**src/rtl/pipe_fifo_if.sv**
```systemverilog
// Producer/consumer bundle for pipe_fifo. The master modport is the
// environment side and the slave modport is the FIFO side.
interface pipe_fifo_if #(
  parameter int WIDTH = 8,
  parameter int DEPTH = 7
);
  localparam int CW = $clog2(DEPTH + 1);

  logic [WIDTH-1:0] idata;
  logic             ivalid;
  logic             iready;
  logic [WIDTH-1:0] odata;
  logic             ovalid;
  logic             oready;
  logic [CW-1:0]    count;
  logic             almost_full;
  logic             almost_empty;

  modport master (
    output idata, ivalid, oready,
    input  iready, odata, ovalid, count, almost_full, almost_empty
  );

  modport slave (
    input  idata, ivalid, oready,
    output iready, odata, ovalid, count, almost_full, almost_empty
  );
endinterface

```
**src/rtl/pipe_fifo.sv**
```systemverilog
// Synchronous FIFO with registered handshake and status outputs. Storage is
// a plain register array; count, pointers and flags are reset/flushed.
module pipe_fifo #(
  parameter int WIDTH    = 8,
  parameter int DEPTH    = 7,
  parameter int AF_LEVEL = DEPTH - 1,
  parameter int AE_LEVEL = 1
) (
  input  logic         clock,
  input  logic         reset,
  input  logic         flush,
  pipe_fifo_if.slave   bus
);
  localparam int CW = $clog2(DEPTH + 1);
  localparam int PW = $clog2(DEPTH);
  localparam logic [CW-1:0] DEPTH_C = CW'(DEPTH);
  localparam logic [CW-1:0] AF_C    = CW'(AF_LEVEL);
  localparam logic [CW-1:0] AE_C    = CW'(AE_LEVEL);
  localparam logic [PW-1:0] LAST_C  = PW'(DEPTH - 1);

  logic [WIDTH-1:0] mem_q [DEPTH];
  logic [PW-1:0]    wr_ptr_q, wr_ptr_d;
  logic [PW-1:0]    rd_ptr_q, rd_ptr_d;
  logic [CW-1:0]    count_q, count_d;
  logic             iready_q, iready_d;
  logic             ovalid_q, ovalid_d;
  logic             af_q, af_d;
  logic             ae_q, ae_d;
  logic             push, pop;

  // Handshake: a word transfers on a rising edge when valid and ready are both
  // high; ready never looks at valid, and a raised ovalid holds with stable
  // odata until it is popped, flushed or reset.
  assign push = bus.ivalid && iready_q && !flush;
  assign pop  = ovalid_q && bus.oready && !flush;

  always_comb begin
    wr_ptr_d = wr_ptr_q;
    rd_ptr_d = rd_ptr_q;
    count_d  = count_q;
    if (flush) begin
      wr_ptr_d = '0;
      rd_ptr_d = '0;
      count_d  = '0;
    end else begin
      if (push) wr_ptr_d = (wr_ptr_q == LAST_C) ? '0 : wr_ptr_q + 1'b1;
      if (pop)  rd_ptr_d = (rd_ptr_q == LAST_C) ? '0 : rd_ptr_q + 1'b1;
      if (push && !pop)      count_d = count_q + 1'b1;
      else if (pop && !push) count_d = count_q - 1'b1;
    end
    // Status flags follow the next-state count so they move with count.
    iready_d = (count_d < DEPTH_C);
    ovalid_d = (count_d != '0);
    af_d     = (count_d >= AF_C);
    ae_d     = (count_d <= AE_C);
  end

  always_ff @(posedge clock or posedge reset) begin
    if (reset) begin
      wr_ptr_q <= '0;
      rd_ptr_q <= '0;
      count_q  <= '0;
      iready_q <= 1'b1;
      ovalid_q <= 1'b0;
      af_q     <= 1'b0;
      ae_q     <= 1'b1;
    end else begin
      wr_ptr_q <= wr_ptr_d;
      rd_ptr_q <= rd_ptr_d;
      count_q  <= count_d;
      iready_q <= iready_d;
      ovalid_q <= ovalid_d;
      af_q     <= af_d;
      ae_q     <= ae_d;
    end
  end

  // Data storage is deliberately left out of reset and flush.
  always_ff @(posedge clock) begin
    if (push) mem_q[wr_ptr_q] <= bus.idata;
  end

  assign bus.iready       = iready_q;
  assign bus.ovalid       = ovalid_q;
  assign bus.odata        = mem_q[rd_ptr_q];
  assign bus.count        = count_q;
  assign bus.almost_full  = af_q;
  assign bus.almost_empty = ae_q;
endmodule

```
**src/flat_wrapper.sv**
```systemverilog
// flat-port wrapper written by rule: the top's interface ports become plain ports
module pipe_fifo_flat 
#(
  parameter int WIDTH    = 8,
  parameter int DEPTH    = 7,
  parameter int AF_LEVEL = DEPTH - 1,
  parameter int AE_LEVEL = 1
)
  (clock, reset, flush, bus_idata, bus_ivalid, bus_oready, bus_iready, bus_odata, bus_ovalid, bus_count, bus_almost_full, bus_almost_empty);
  pipe_fifo_if #(.WIDTH(WIDTH), .DEPTH(DEPTH)) bus_i ();
  input  logic clock;
  input  logic reset;
  input  logic flush;
  input wire logic [$bits(bus_i.idata)-1:0] bus_idata;
  input wire logic [$bits(bus_i.ivalid)-1:0] bus_ivalid;
  input wire logic [$bits(bus_i.oready)-1:0] bus_oready;
  output wire logic [$bits(bus_i.iready)-1:0] bus_iready;
  output wire logic [$bits(bus_i.odata)-1:0] bus_odata;
  output wire logic [$bits(bus_i.ovalid)-1:0] bus_ovalid;
  output wire logic [$bits(bus_i.count)-1:0] bus_count;
  output wire logic [$bits(bus_i.almost_full)-1:0] bus_almost_full;
  output wire logic [$bits(bus_i.almost_empty)-1:0] bus_almost_empty;
  assign bus_i.idata = bus_idata;
  assign bus_i.ivalid = bus_ivalid;
  assign bus_i.oready = bus_oready;
  assign bus_iready = bus_i.iready;
  assign bus_odata = bus_i.odata;
  assign bus_ovalid = bus_i.ovalid;
  assign bus_count = bus_i.count;
  assign bus_almost_full = bus_i.almost_full;
  assign bus_almost_empty = bus_i.almost_empty;
  pipe_fifo #(.WIDTH(WIDTH), .DEPTH(DEPTH), .AF_LEVEL(AF_LEVEL), .AE_LEVEL(AE_LEVEL)) u_core (.clock(clock), .reset(reset), .flush(flush), .bus(bus_i));
endmodule
```
**config.mk**
```make
export PLATFORM = asap7
export DESIGN_NAME = pipe_fifo_flat
export DESIGN_NICKNAME = d
export VERILOG_FILES = /design/src/rtl/pipe_fifo_if.sv /design/src/rtl/pipe_fifo.sv /design/src/flat_wrapper.sv
export SDC_FILE = /design/constraint.sdc
export NUM_CORES = 1
export LEC_CHECK = 0
export BUFFER_PORTS_ARGS = -buffer_cell BUFx4_ASAP7_75t_R
export CORE_ASPECT_RATIO = 2
export CORE_MARGIN = 1.5
export CORE_UTILIZATION = 45
export CORNER = BC
export CTS_CLUSTER_DIAMETER = 40
export DETAILED_ROUTE_END_ITERATION = 8
export HOLD_SLACK_MARGIN = 5.0
export PLACE_DENSITY_LB_ADDON = 0.3
export SLEW_MARGIN = 5
export SYNTH_ARGS = -nofsm -noshare
export SYNTH_HDL_FRONTEND = slang
export SYNTH_SLANG_ARGS = --single-unit
export TNS_END_PERCENT = 1
```
**constraint.sdc**
```tcl
# times in ps, capacitances in fF
create_clock -name clock -period 500 [get_ports clock]
set_input_delay 125 -clock clock [delete_from_list [all_inputs] [get_ports clock]]
set_output_delay 125 -clock clock [all_outputs]
set_load 10 [all_outputs]
```
==> results of run 1 <==
-- stage by stage --
step | setup slack, ps | cell area (sq um) | total power [uW] | utilization [%]
floorplan | 210 | 53.4 | 449 | -
global placement | 142 | 56.8 | 482 | 49.3
detailed placement | 138 | 56.8 | 483 | 49.3
CTS | 85.3 | 58.9 | 660 | 51.2
global route | 74.4 | 58.9 | 675 | 51.2
finish | 83.4 | 58.9 | 658 | 51.2
-- synth_stat cells, drive strengths merged --
library cell	count
OR5	4
OA21	57
NOR2	5
NAND2	58
OR4	5
AO221	1
AND2	7
OA31	1
AND4	3
INV	56
AO21	30
DFFASRHQN	13
TIEHI	1
BUF	27
AND3	20
OA211	30
AO31	1
OR3	26
AO211	2
OR2	2
AOI21	5
DFFHQN	56
AO32	5
AOI221	2
-- layer usage --
| layer | part of all wire (%) | wire, microns |
|---|---|---|
| M7 | 0 | 0 |
| M6 | 0 | 0 |
| M5 | 3.4 | 37 |
| M4 | 5.9 | 64 |
| M3 | 56 | 618 |
| M2 | 34 | 375 |
-- final timing paths --
check	cells after the start	end	slack (ps)
max in group asynchronous	2	u_core.bus.almost_empty	357
min	2	u_core.mem_q[1][2]	45
min in group asynchronous	2	u_core.bus.ovalid	100
max reg2reg	3	u_core.mem_q[5][5]	280
min reg2reg	2	u_core.mem_q[1][2]	45
max	5	bus_odata[0]	83
-- state kept, by name, summed over array words and instances, names as in the netlist --
name                     count
u_core.rd_ptr_q              3
u_core.wr_ptr_q              3
u_core.bus.iready            1
u_core.mem_q                56
u_core.bus.almost_empty      1
u_core.bus.almost_full       1
u_core.bus.ovalid            1
u_core.bus.count             3
-- worst max-delay path, cell delays in order (launching register included) --
cell         delay (ps)
DFFASRHQNx1          79
INVx1                56
OA211x2              49
OR3x1                20
OA21x2               13
BUFx4                25
-- power by group --
group	switching [uW]	internal, uW
clock network	78.7	103
logic	102	97.5
registers	25.4	251
-- layout make-up --
cell class	instances	area (sq um)
repair buffers	28	2.84
multi-input cells	264	26.3
inverters	56	2.51
fillers	635	56.2
flip-flops and latches	69	21.3
tie cells	13	0.569
well taps	112	3.27
clock inverters	4	0.292
clock buffers	12	1.87
-- kinds of logic (layout without fill, tap and decap cells) --
group           after synthesis  after routing  synth area share, %
compound gates              134            134                 27.6
buf+inv                      83            100                 9.93
flops                        69             69                 40.2
other cells                   1             13               0.0827
simple gates                130            130                 22.2
==> results.cfg, run 1 <==
[place]
io_buffers = 27
place_inst = 542
routabilityCongestion = 0.569
hpwl_microns = 810

[sta]
layout_min_cycle_time_ps = 417
maxSlewHeadroom_pct = 62.3
fin_setup_tns_ps = 0
rsz0062_at_grt = no
fin_skew_ps = 2.37
setup_viol = 0
drv_slew = 0
whs_ps = 44.8
tightest_slew_ps = 121
hold_viol = 0
max_freq_ghz = 2.40
final.period_utilization_pct = 83.3

[logic_synthesis]
synth_warnings = 1
syn_inst = 417
netlist_area_sq_um = 52.9
yosysTopAreaCellShare_pct = 30.9
synth_area_leader_cell = DFFHQNx1
ys_top_cells_by_area = DFFHQNx1 (31%), OA21x2 (11%), NAND2x1 (9.6%), DFFASRHQNx1 (9.3%), OA211x2 (6.6%)
yosys_register_bits = 69
seq_area_frac_synth_pct = 40.2
synthDistinctLibCells = 32
syn-mean-instance-area_sq_um = 0.127

[final_layout]
finalNonFillerCells = 558
drive_above_1_share_pct = 33.6
final_common_cell = NAND2x1
diodes = 0
final_nets = 454
layout_common_cells = NAND2x1 (58), OA21x2 (57), DFFHQNx1 (56)
synthToLayoutAreaGrowth_pct = 11.4

[worst_setup_path]
critical_path_required_ps = 375
worstPathMaxFanout = 20
rr_startpoint = u_core.bus.iready
arrival_ps = 292
worst-setup-path-type = reg2out
startpoint_type = register
worst_setup_path_startpoint = u_core.rd_ptr_q[1]
end_kind = output pin

[clock_tree]
root_buffer = BUFx4
ctsResizeCount = 0
cts_setup_buffers = 0
cts_tree = done
htreeDepth = 3
numCtsBuffers = 9
cts.clk_slew.worst_paths_ps = 17
insertion_delay_ps = 46
cts.sinks = 69
hold_buffers = 0
ctsLongestPathBuffers = 2

[run]
cap_violations = 0

[global_routing]
use_m4_pct = 1.88
grt_use_m3_pct = 16.0
grt_max_degree = 53
grt_pass1_wl_microns = 1730
m2_usage_pct = 13.0
top_usage_layer = M3
grt_pass1_vias = 3516
grt_use_total_pct = 6.96
grt.overflow.total = 0

[hold_path]
hp-start = u_core.mem_q[1][2]
hold_class = reg2reg

[floorplanning]
die_x_microns = 10.7
dieArea_sq_um = 195
core_sq_um = 115
ios = 28
initial_utilization_pct = 45.9
die_h_microns = 18.3
rows = 56

[power_and_ir_drop]
power.density_nw_per_um2 = 11200
ir_drop_mv = 2.64
leakagePower_uw = 0.0339

[routing]
drtIter0Drc = 98
dr_total_vias = 3797
ant_nets = 0
drc = 0
avgRoutedWirePerCell_microns = 1.96
routed_wl_microns = 1090
dr.pass1.iters = 3
viasPerCell = 6.80

[run_status]
outcome = finished, final reports clean
No activity file was read; power rests on OpenSTA's default activity.
==> run 2: changes to the inputs <==
--- a/config.mk
+++ b/config.mk
@@ -5,6 +5,7 @@
 export SDC_FILE = /design/constraint.sdc
 export NUM_CORES = 1
 export LEC_CHECK = 0
+export ABC_AREA = 1
 export BUFFER_PORTS_ARGS = -buffer_cell BUFx4_ASAP7_75t_R
 export CORE_ASPECT_RATIO = 2
 export CORE_MARGIN = 1.5
==> constraint.sdc (replaced) <==
# times in ps, capacitances in fF
create_clock -name clock -period 420 [get_ports clock]
set_input_delay 105 -clock clock [delete_from_list [all_inputs] [get_ports clock]]
set_output_delay 105 -clock clock [all_outputs]
set_load 10 [all_outputs]
==> results.cfg, run 2 <==
[final_layout]
diodes = 0
fillers = 572
post-route-util_pct = 51.7
drive_above_1_share_pct = 21.8
largest_reg_flops = 56
final-seq-area_sq_um = 21.3
layout_common_cells = AO21x1 (104), NOR2x1 (63), DFFHQNx1 (56)
multi_input_area_sq_um = 23.9
top_register = u_core.mem_q
final_nets = 411
final_common_cell = AO21x1
synthToLayoutAreaGrowth_pct = 11.3

[worst_setup_path]
worst-setup-path-type = reg2out
reg2regPathDepth = 5
rr_startpoint = u_core.bus.iready
end_kind = output pin
path_buf_inv = 2
crit_chain = INVx1 -> NAND2x1 -> OA21x2 -> NAND2x1 -> BUFx4
cp.depth = 5
arrival_ps = 261
cp_top_family = flip-flops
crit_path_frequent_cell = NAND2x1
worstPathMaxFanout = 11
critical_path_required_ps = 315
cpPeakStageDelay_ps = 67
crit_slowest_cell = DFFASRHQNx1
startpoint_type = register
worst_setup_path_startpoint = u_core.rd_ptr_q[1]

[logic_synthesis]
yosys.area_share.simple_pct = 20.7
synth_comb_area_leader = compound AO/OA/AOI/OAI gates
synth.most_common_cell = AO21x1
synthDistinctLibCells = 30
ys_top_cells_by_area = DFFHQNx1 (33%), AO21x1 (18%), NOR2x1 (11%), DFFASRHQNx1 (9.8%), BUFx12f (3.7%)
syn-mean-instance-area_sq_um = 0.135
synth_compound_area_share_pct = 25.9
synthAdderAreaFrac_pct = 0
seq_area_frac_synth_pct = 42.5
netlist_area_sq_um = 50.1
synthTopCellsByCount = AO21x1 (104), NOR2x1 (63), DFFHQNx1 (56)
synth_ff_type = DFFHQNx1
async_flop_share_pct = 18.8
syn_inst = 370
synth_warnings = 1
synth_area_leader_cell = DFFHQNx1
yosys_register_bits = 69
synth_xor_area_share_pct = 0.961
yosysTopAreaCellShare_pct = 32.6

[floorplanning]
rows = 54
ios = 28
dieArea_sq_um = 187
initial_utilization_pct = 46.4
core_sq_um = 108
die_h_microns = 17.9
die_x_microns = 10.5

[hold_path]
hold_class = reg2reg
min_path_cells = 2
hp-start = u_core.mem_q[4][2]

[routing]
dr.pass1.iters = 4
drt-m2-wl_microns = 320
m4_wirelength_microns = 51
viasPerCell = 5.95
dr_total_vias = 3040
avgRoutedWirePerCell_microns = 1.84
drtIter0Drc = 67
routed_wl_microns = 942
wl_m3_microns = 526
ant_nets = 0
drc = 0

[run_status]
outcome = finished, final reports clean

[sta]
rsz0062_at_grt = no
final.period_utilization_pct = 87.1
maxSlewHeadroom_pct = 58.9
max_freq_ghz = 2.73
layout_min_cycle_time_ps = 366
drv_slew = 0
hold_viol = 0
fin_skew_ps = 2.97
fin_setup_tns_ps = 0
whs_ps = 49.6
setup_viol = 0
tightest_slew_ps = 132

[clock_tree]
hold_buffers = 0
htreeDepth = 3
cts.sinks = 69
cts.clk_slew.worst_paths_ps = 18
root_buffer = BUFx4
numCtsBuffers = 9
ctsResizeCount = 0
insertion_delay_ps = 47
cts_tree = done
cts_setup_buffers = 0
ctsLongestPathBuffers = 2

[place]
io_buffers = 27
hpwl_microns = 721
routabilityCongestion = 0.572

[global_routing]
grt_max_degree = 28
grt_use_total_pct = 6.40
grt_pass1_wl_microns = 1490
grt.overflow.total = 0
grt_pass1_vias = 2950

[run]
cap_violations = 0

[power_and_ir_drop]
leakagePower_uw = 0.0323
power.density_nw_per_um2 = 17500
ir_drop_mv = 3.89
run 2: cell types whose count changed after synthesis, moves of 11 or more:
cell | previous run | this run
OA211x2 | 30 | 0
NOR2x1 | 3 | 63
INVx1 | 53 | 22
AO21x2 | 1 | 13
AND3x1 | 20 | 9
OR3x1 | 26 | 0
NAND2x1 | 58 | 19
AO21x1 | 29 | 104
OA21x2 | 57 | 9
run 2: cell families (layout without fill, tap and decap cells):
kind of cell	after synthesis	count (layout)
other	1	13
AND/OR/NAND/NOR	108	108
flip-flops	69	69
AO/OA/AOI/OAI	140	140
XOR/XNOR	3	3
buffers and inverters	49	70
run 2: through the flow:
stage | total power, uW | cells | cell area (sq um) | setup slack, ps
after detailed placement | 719 | 495 | 53.0 | 108
final | 975 | 511 | 55.7 | 54.2
after global placement | 717 | 495 | 53.0 | 108
after CTS | 979 | 511 | 55.7 | 55.5
after floorplan | 657 | 382 | 50.6 | 138
after global routing | 1000 | 511 | 55.7 | 42.9
run 2: power by group:
| part | internal, uW | total (uW) | switching, uW |
|---|---|---|---|
| clock network | 167 | 267 | 99.9 |
| logic | 157 | 343 | 185 |
| registers | 321 | 365 | 44.9 |
run 2: final timing paths:
kind | slack, ps | to
min in group asynchronous | 80 | u_core.wr_ptr_q[0]
worst max register to register | 203 | u_core.wr_ptr_q[1]
worst min-delay path | 50 | u_core.mem_q[4][2]
max in group asynchronous | 299 | u_core.bus.iready
worst min register to register | 50 | u_core.mem_q[4][2]
worst max-delay path | 54 | bus_odata[6]
run 2: routing by layer:
layer	global-route usage [%]	vias to the layer above	part of all wire (%)
M6	0	0	0
M3	14.6	114	56
M2	11.3	1635	34
M7	0	-	0
M5	2.88	0	4.7
M4	2.06	29	5.4
M1	-	1262	-
run 2: worst min-delay path, cell delays in order, from the launching register on:
cell and delay [ps]:
DFFHQNx1 39, NOR2x1 10, AO21x1 13
run 2: area by class of cell:
cell class,count,share of cell area (%)
clock buffers,13,4.42
clock inverters,3,0.523
inverters,26,2.33
multi-input cells,251,42.8
flip-flops and latches,69,38.1
well taps,108,5.65
tie cells,13,1.02
repair buffers,28,5.10
==> run 3: changes to the inputs <==
--- a/config.mk
+++ b/config.mk
@@ -5,7 +5,6 @@
 export SDC_FILE = /design/constraint.sdc
 export NUM_CORES = 1
 export LEC_CHECK = 0
-export ABC_AREA = 1
 export BUFFER_PORTS_ARGS = -buffer_cell BUFx4_ASAP7_75t_R
 export CORE_ASPECT_RATIO = 2
 export CORE_MARGIN = 1.5
==> results.cfg, run 3 (synthesis results as in run 1) <==
[worst_setup_path]
cpPeakStageDelay_ps = 89
path_buf_inv = 2
rr_startpoint = u_core.bus.iready
end_kind = output pin
worstPathMaxFanout = 20
cp.depth = 6
startpoint_type = register
crit_slowest_cell = DFFASRHQNx1
crit_chain = BUFx3 -> NAND2x1 -> OA211x2 -> OR3x1 -> OA21x2 -> BUFx4
regToRegEndpoint = u_core.mem_q[1][5]
critical_path_required_ps = 315
arrival_ps = 268
worst-setup-path-type = reg2out
cp_top_family = flip-flops
regToRegSetupSlack_ps = 196
reg2regPathDepth = 4

[global_routing]
grt_use_total_pct = 7.14
grt_pass1_wl_microns = 1760
grt_pass1_vias = 3491
grt.overflow.total = 0
grt_max_degree = 21

[final_layout]
synthToLayoutAreaGrowth_pct = 12.2
drive_above_1_share_pct = 34.2
finalNonFillerCells = 562
final_common_cell = NAND2x1
final_nets = 458
layout_common_cells = NAND2x1 (58), OA21x2 (57), DFFHQNx1 (56)
final-seq-area_sq_um = 21.3
diodes = 0
multi_input_area_sq_um = 26.3
fillers = 641
largest_reg_flops = 56
post-route-util_pct = 51.5
top_register = u_core.mem_q

[clock_tree]
numCtsBuffers = 9
root_buffer = BUFx4
hold_buffers = 0
cts.sinks = 69
cts_tree = done
ctsResizeCount = 0
cts.clk_slew.worst_paths_ps = 18
insertion_delay_ps = 47
ctsLongestPathBuffers = 2
cts_setup_buffers = 0
htreeDepth = 3

[place]
io_buffers = 27
hpwl_microns = 831
routabilityCongestion = 0.557
place_inst = 546

[sta]
max_freq_ghz = 2.68
fin_skew_ps = 2.95
drv_slew = 0
final.period_utilization_pct = 88.8
fin_setup_tns_ps = 0
hold_viol = 0
maxSlewHeadroom_pct = 62.4
rsz0062_at_grt = no
tightest_slew_ps = 120
layout_min_cycle_time_ps = 373
setup_viol = 0

[run]
cap_violations = 0

[routing]
routed_wl_microns = 1120
drtIter0Drc = 81
m4_wirelength_microns = 66
dr_total_vias = 3704
dr.pass1.iters = 4
wl_m3_microns = 647
ant_nets = 0
viasPerCell = 6.59
drc = 0
drt-m2-wl_microns = 376
avgRoutedWirePerCell_microns = 2.00

[floorplanning]
initial_utilization_pct = 45.9
die_x_microns = 10.7
rows = 56
ios = 28
dieArea_sq_um = 195
die_h_microns = 18.3
core_sq_um = 115

[hold_path]
hp-start = u_core.mem_q[3][4]
min_path_cells = 2
hold_end = u_core.mem_q[3][4]
hold_class = reg2reg

[run_status]
outcome = finished, final reports clean

[power_and_ir_drop]
leakagePower_uw = 0.0345
power.density_nw_per_um2 = 13400
ir_drop_mv = 2.66
==> run 3: changes by cell type in the layout (fill, tap and decap cells not counted), sizes merged, moves of 26 or more <==
| cell | previous run | this run |
|---|---|---|
| INV | 29 | 61 |
| NOR2 | 68 | 5 |
| NAND2 | 23 | 58 |
| OA211 | 0 | 30 |
| AO21 | 117 | 30 |
| OA21 | 9 | 57 |
| OR3 | 0 | 26 |
==> run 3: metrics by stage <==
stage / cell area [sq um] / power, uW / setup slack (ps) / hold slack, ps
5_1_grt: 59.3 / 814 / 39.0 / 46.6
3_3_place_gp: 57.1 / 575 / 104 / 44.6
6_report: 59.3 / 794 / 46.9 / 45.2
4_1_cts: 59.3 / 796 / 48.1 / 45.4
2_1_floorplan: 53.4 / 534 / 150 / 43.4
3_5_place_dp: 57.1 / 577 / 102 / 45.1
==> run 3: area by class of cell <==
cell class,instances,area share (%)
Multi-Input combinational cell,264,44.3
Sequential cell,69,35.8
Tap cell,112,5.50
Timing Repair Buffer,32,5.38
Inverter,56,4.23
Clock buffer,11,3.02
Tie cell,13,0.958
Clock inverter,5,0.737
==> run 3: worst max path at each step <==
| stage | to | from | slack [ps] |
|---|---|---|---|
| floorplan | bus_odata[3] | u_core.rd_ptr_q[0] | 150 |
| global placement | bus_odata[0] | u_core.rd_ptr_q[0] | 104 |
| global route | bus_odata[5] | u_core.rd_ptr_q[0] | 39 |
| detailed placement | bus_odata[5] | u_core.rd_ptr_q[0] | 102 |
| finish | bus_odata[0] | u_core.rd_ptr_q[0] | 47 |
| CTS | bus_odata[5] | u_core.rd_ptr_q[0] | 48 |
==> run 3: worst reg2reg max path: cells and delay by family, from the launching register on <==
| family | cells | stage delay [ps] |
|---|---|---|
| compound gates | 1 | 29 |
| buf+inv | 1 | 22 |
| flops | 1 | 69 |
| simple gates | 2 | 102 |
==> run 3: where the power goes <==
group          internal [uW]  switching, uW  total (uW)
logic                    117            119         236
registers                299           34.1         333
clock network            122            103         225
==> run 3: routing by layer <==
| layer | GRT usage (%) | part of all wire (%) | vias to the layer above |
|---|---|---|---|
| M4 | 1.78 | 5.9 | 21 |
| M5 | 2.29 | 2.8 | 0 |
| M7 | 0 | 0 | - |
| M1 | - | - | 1471 |
| M2 | 13.2 | 34 | 2049 |
| M6 | 0 | 0 | 0 |
| M3 | 16.8 | 58 | 163 |
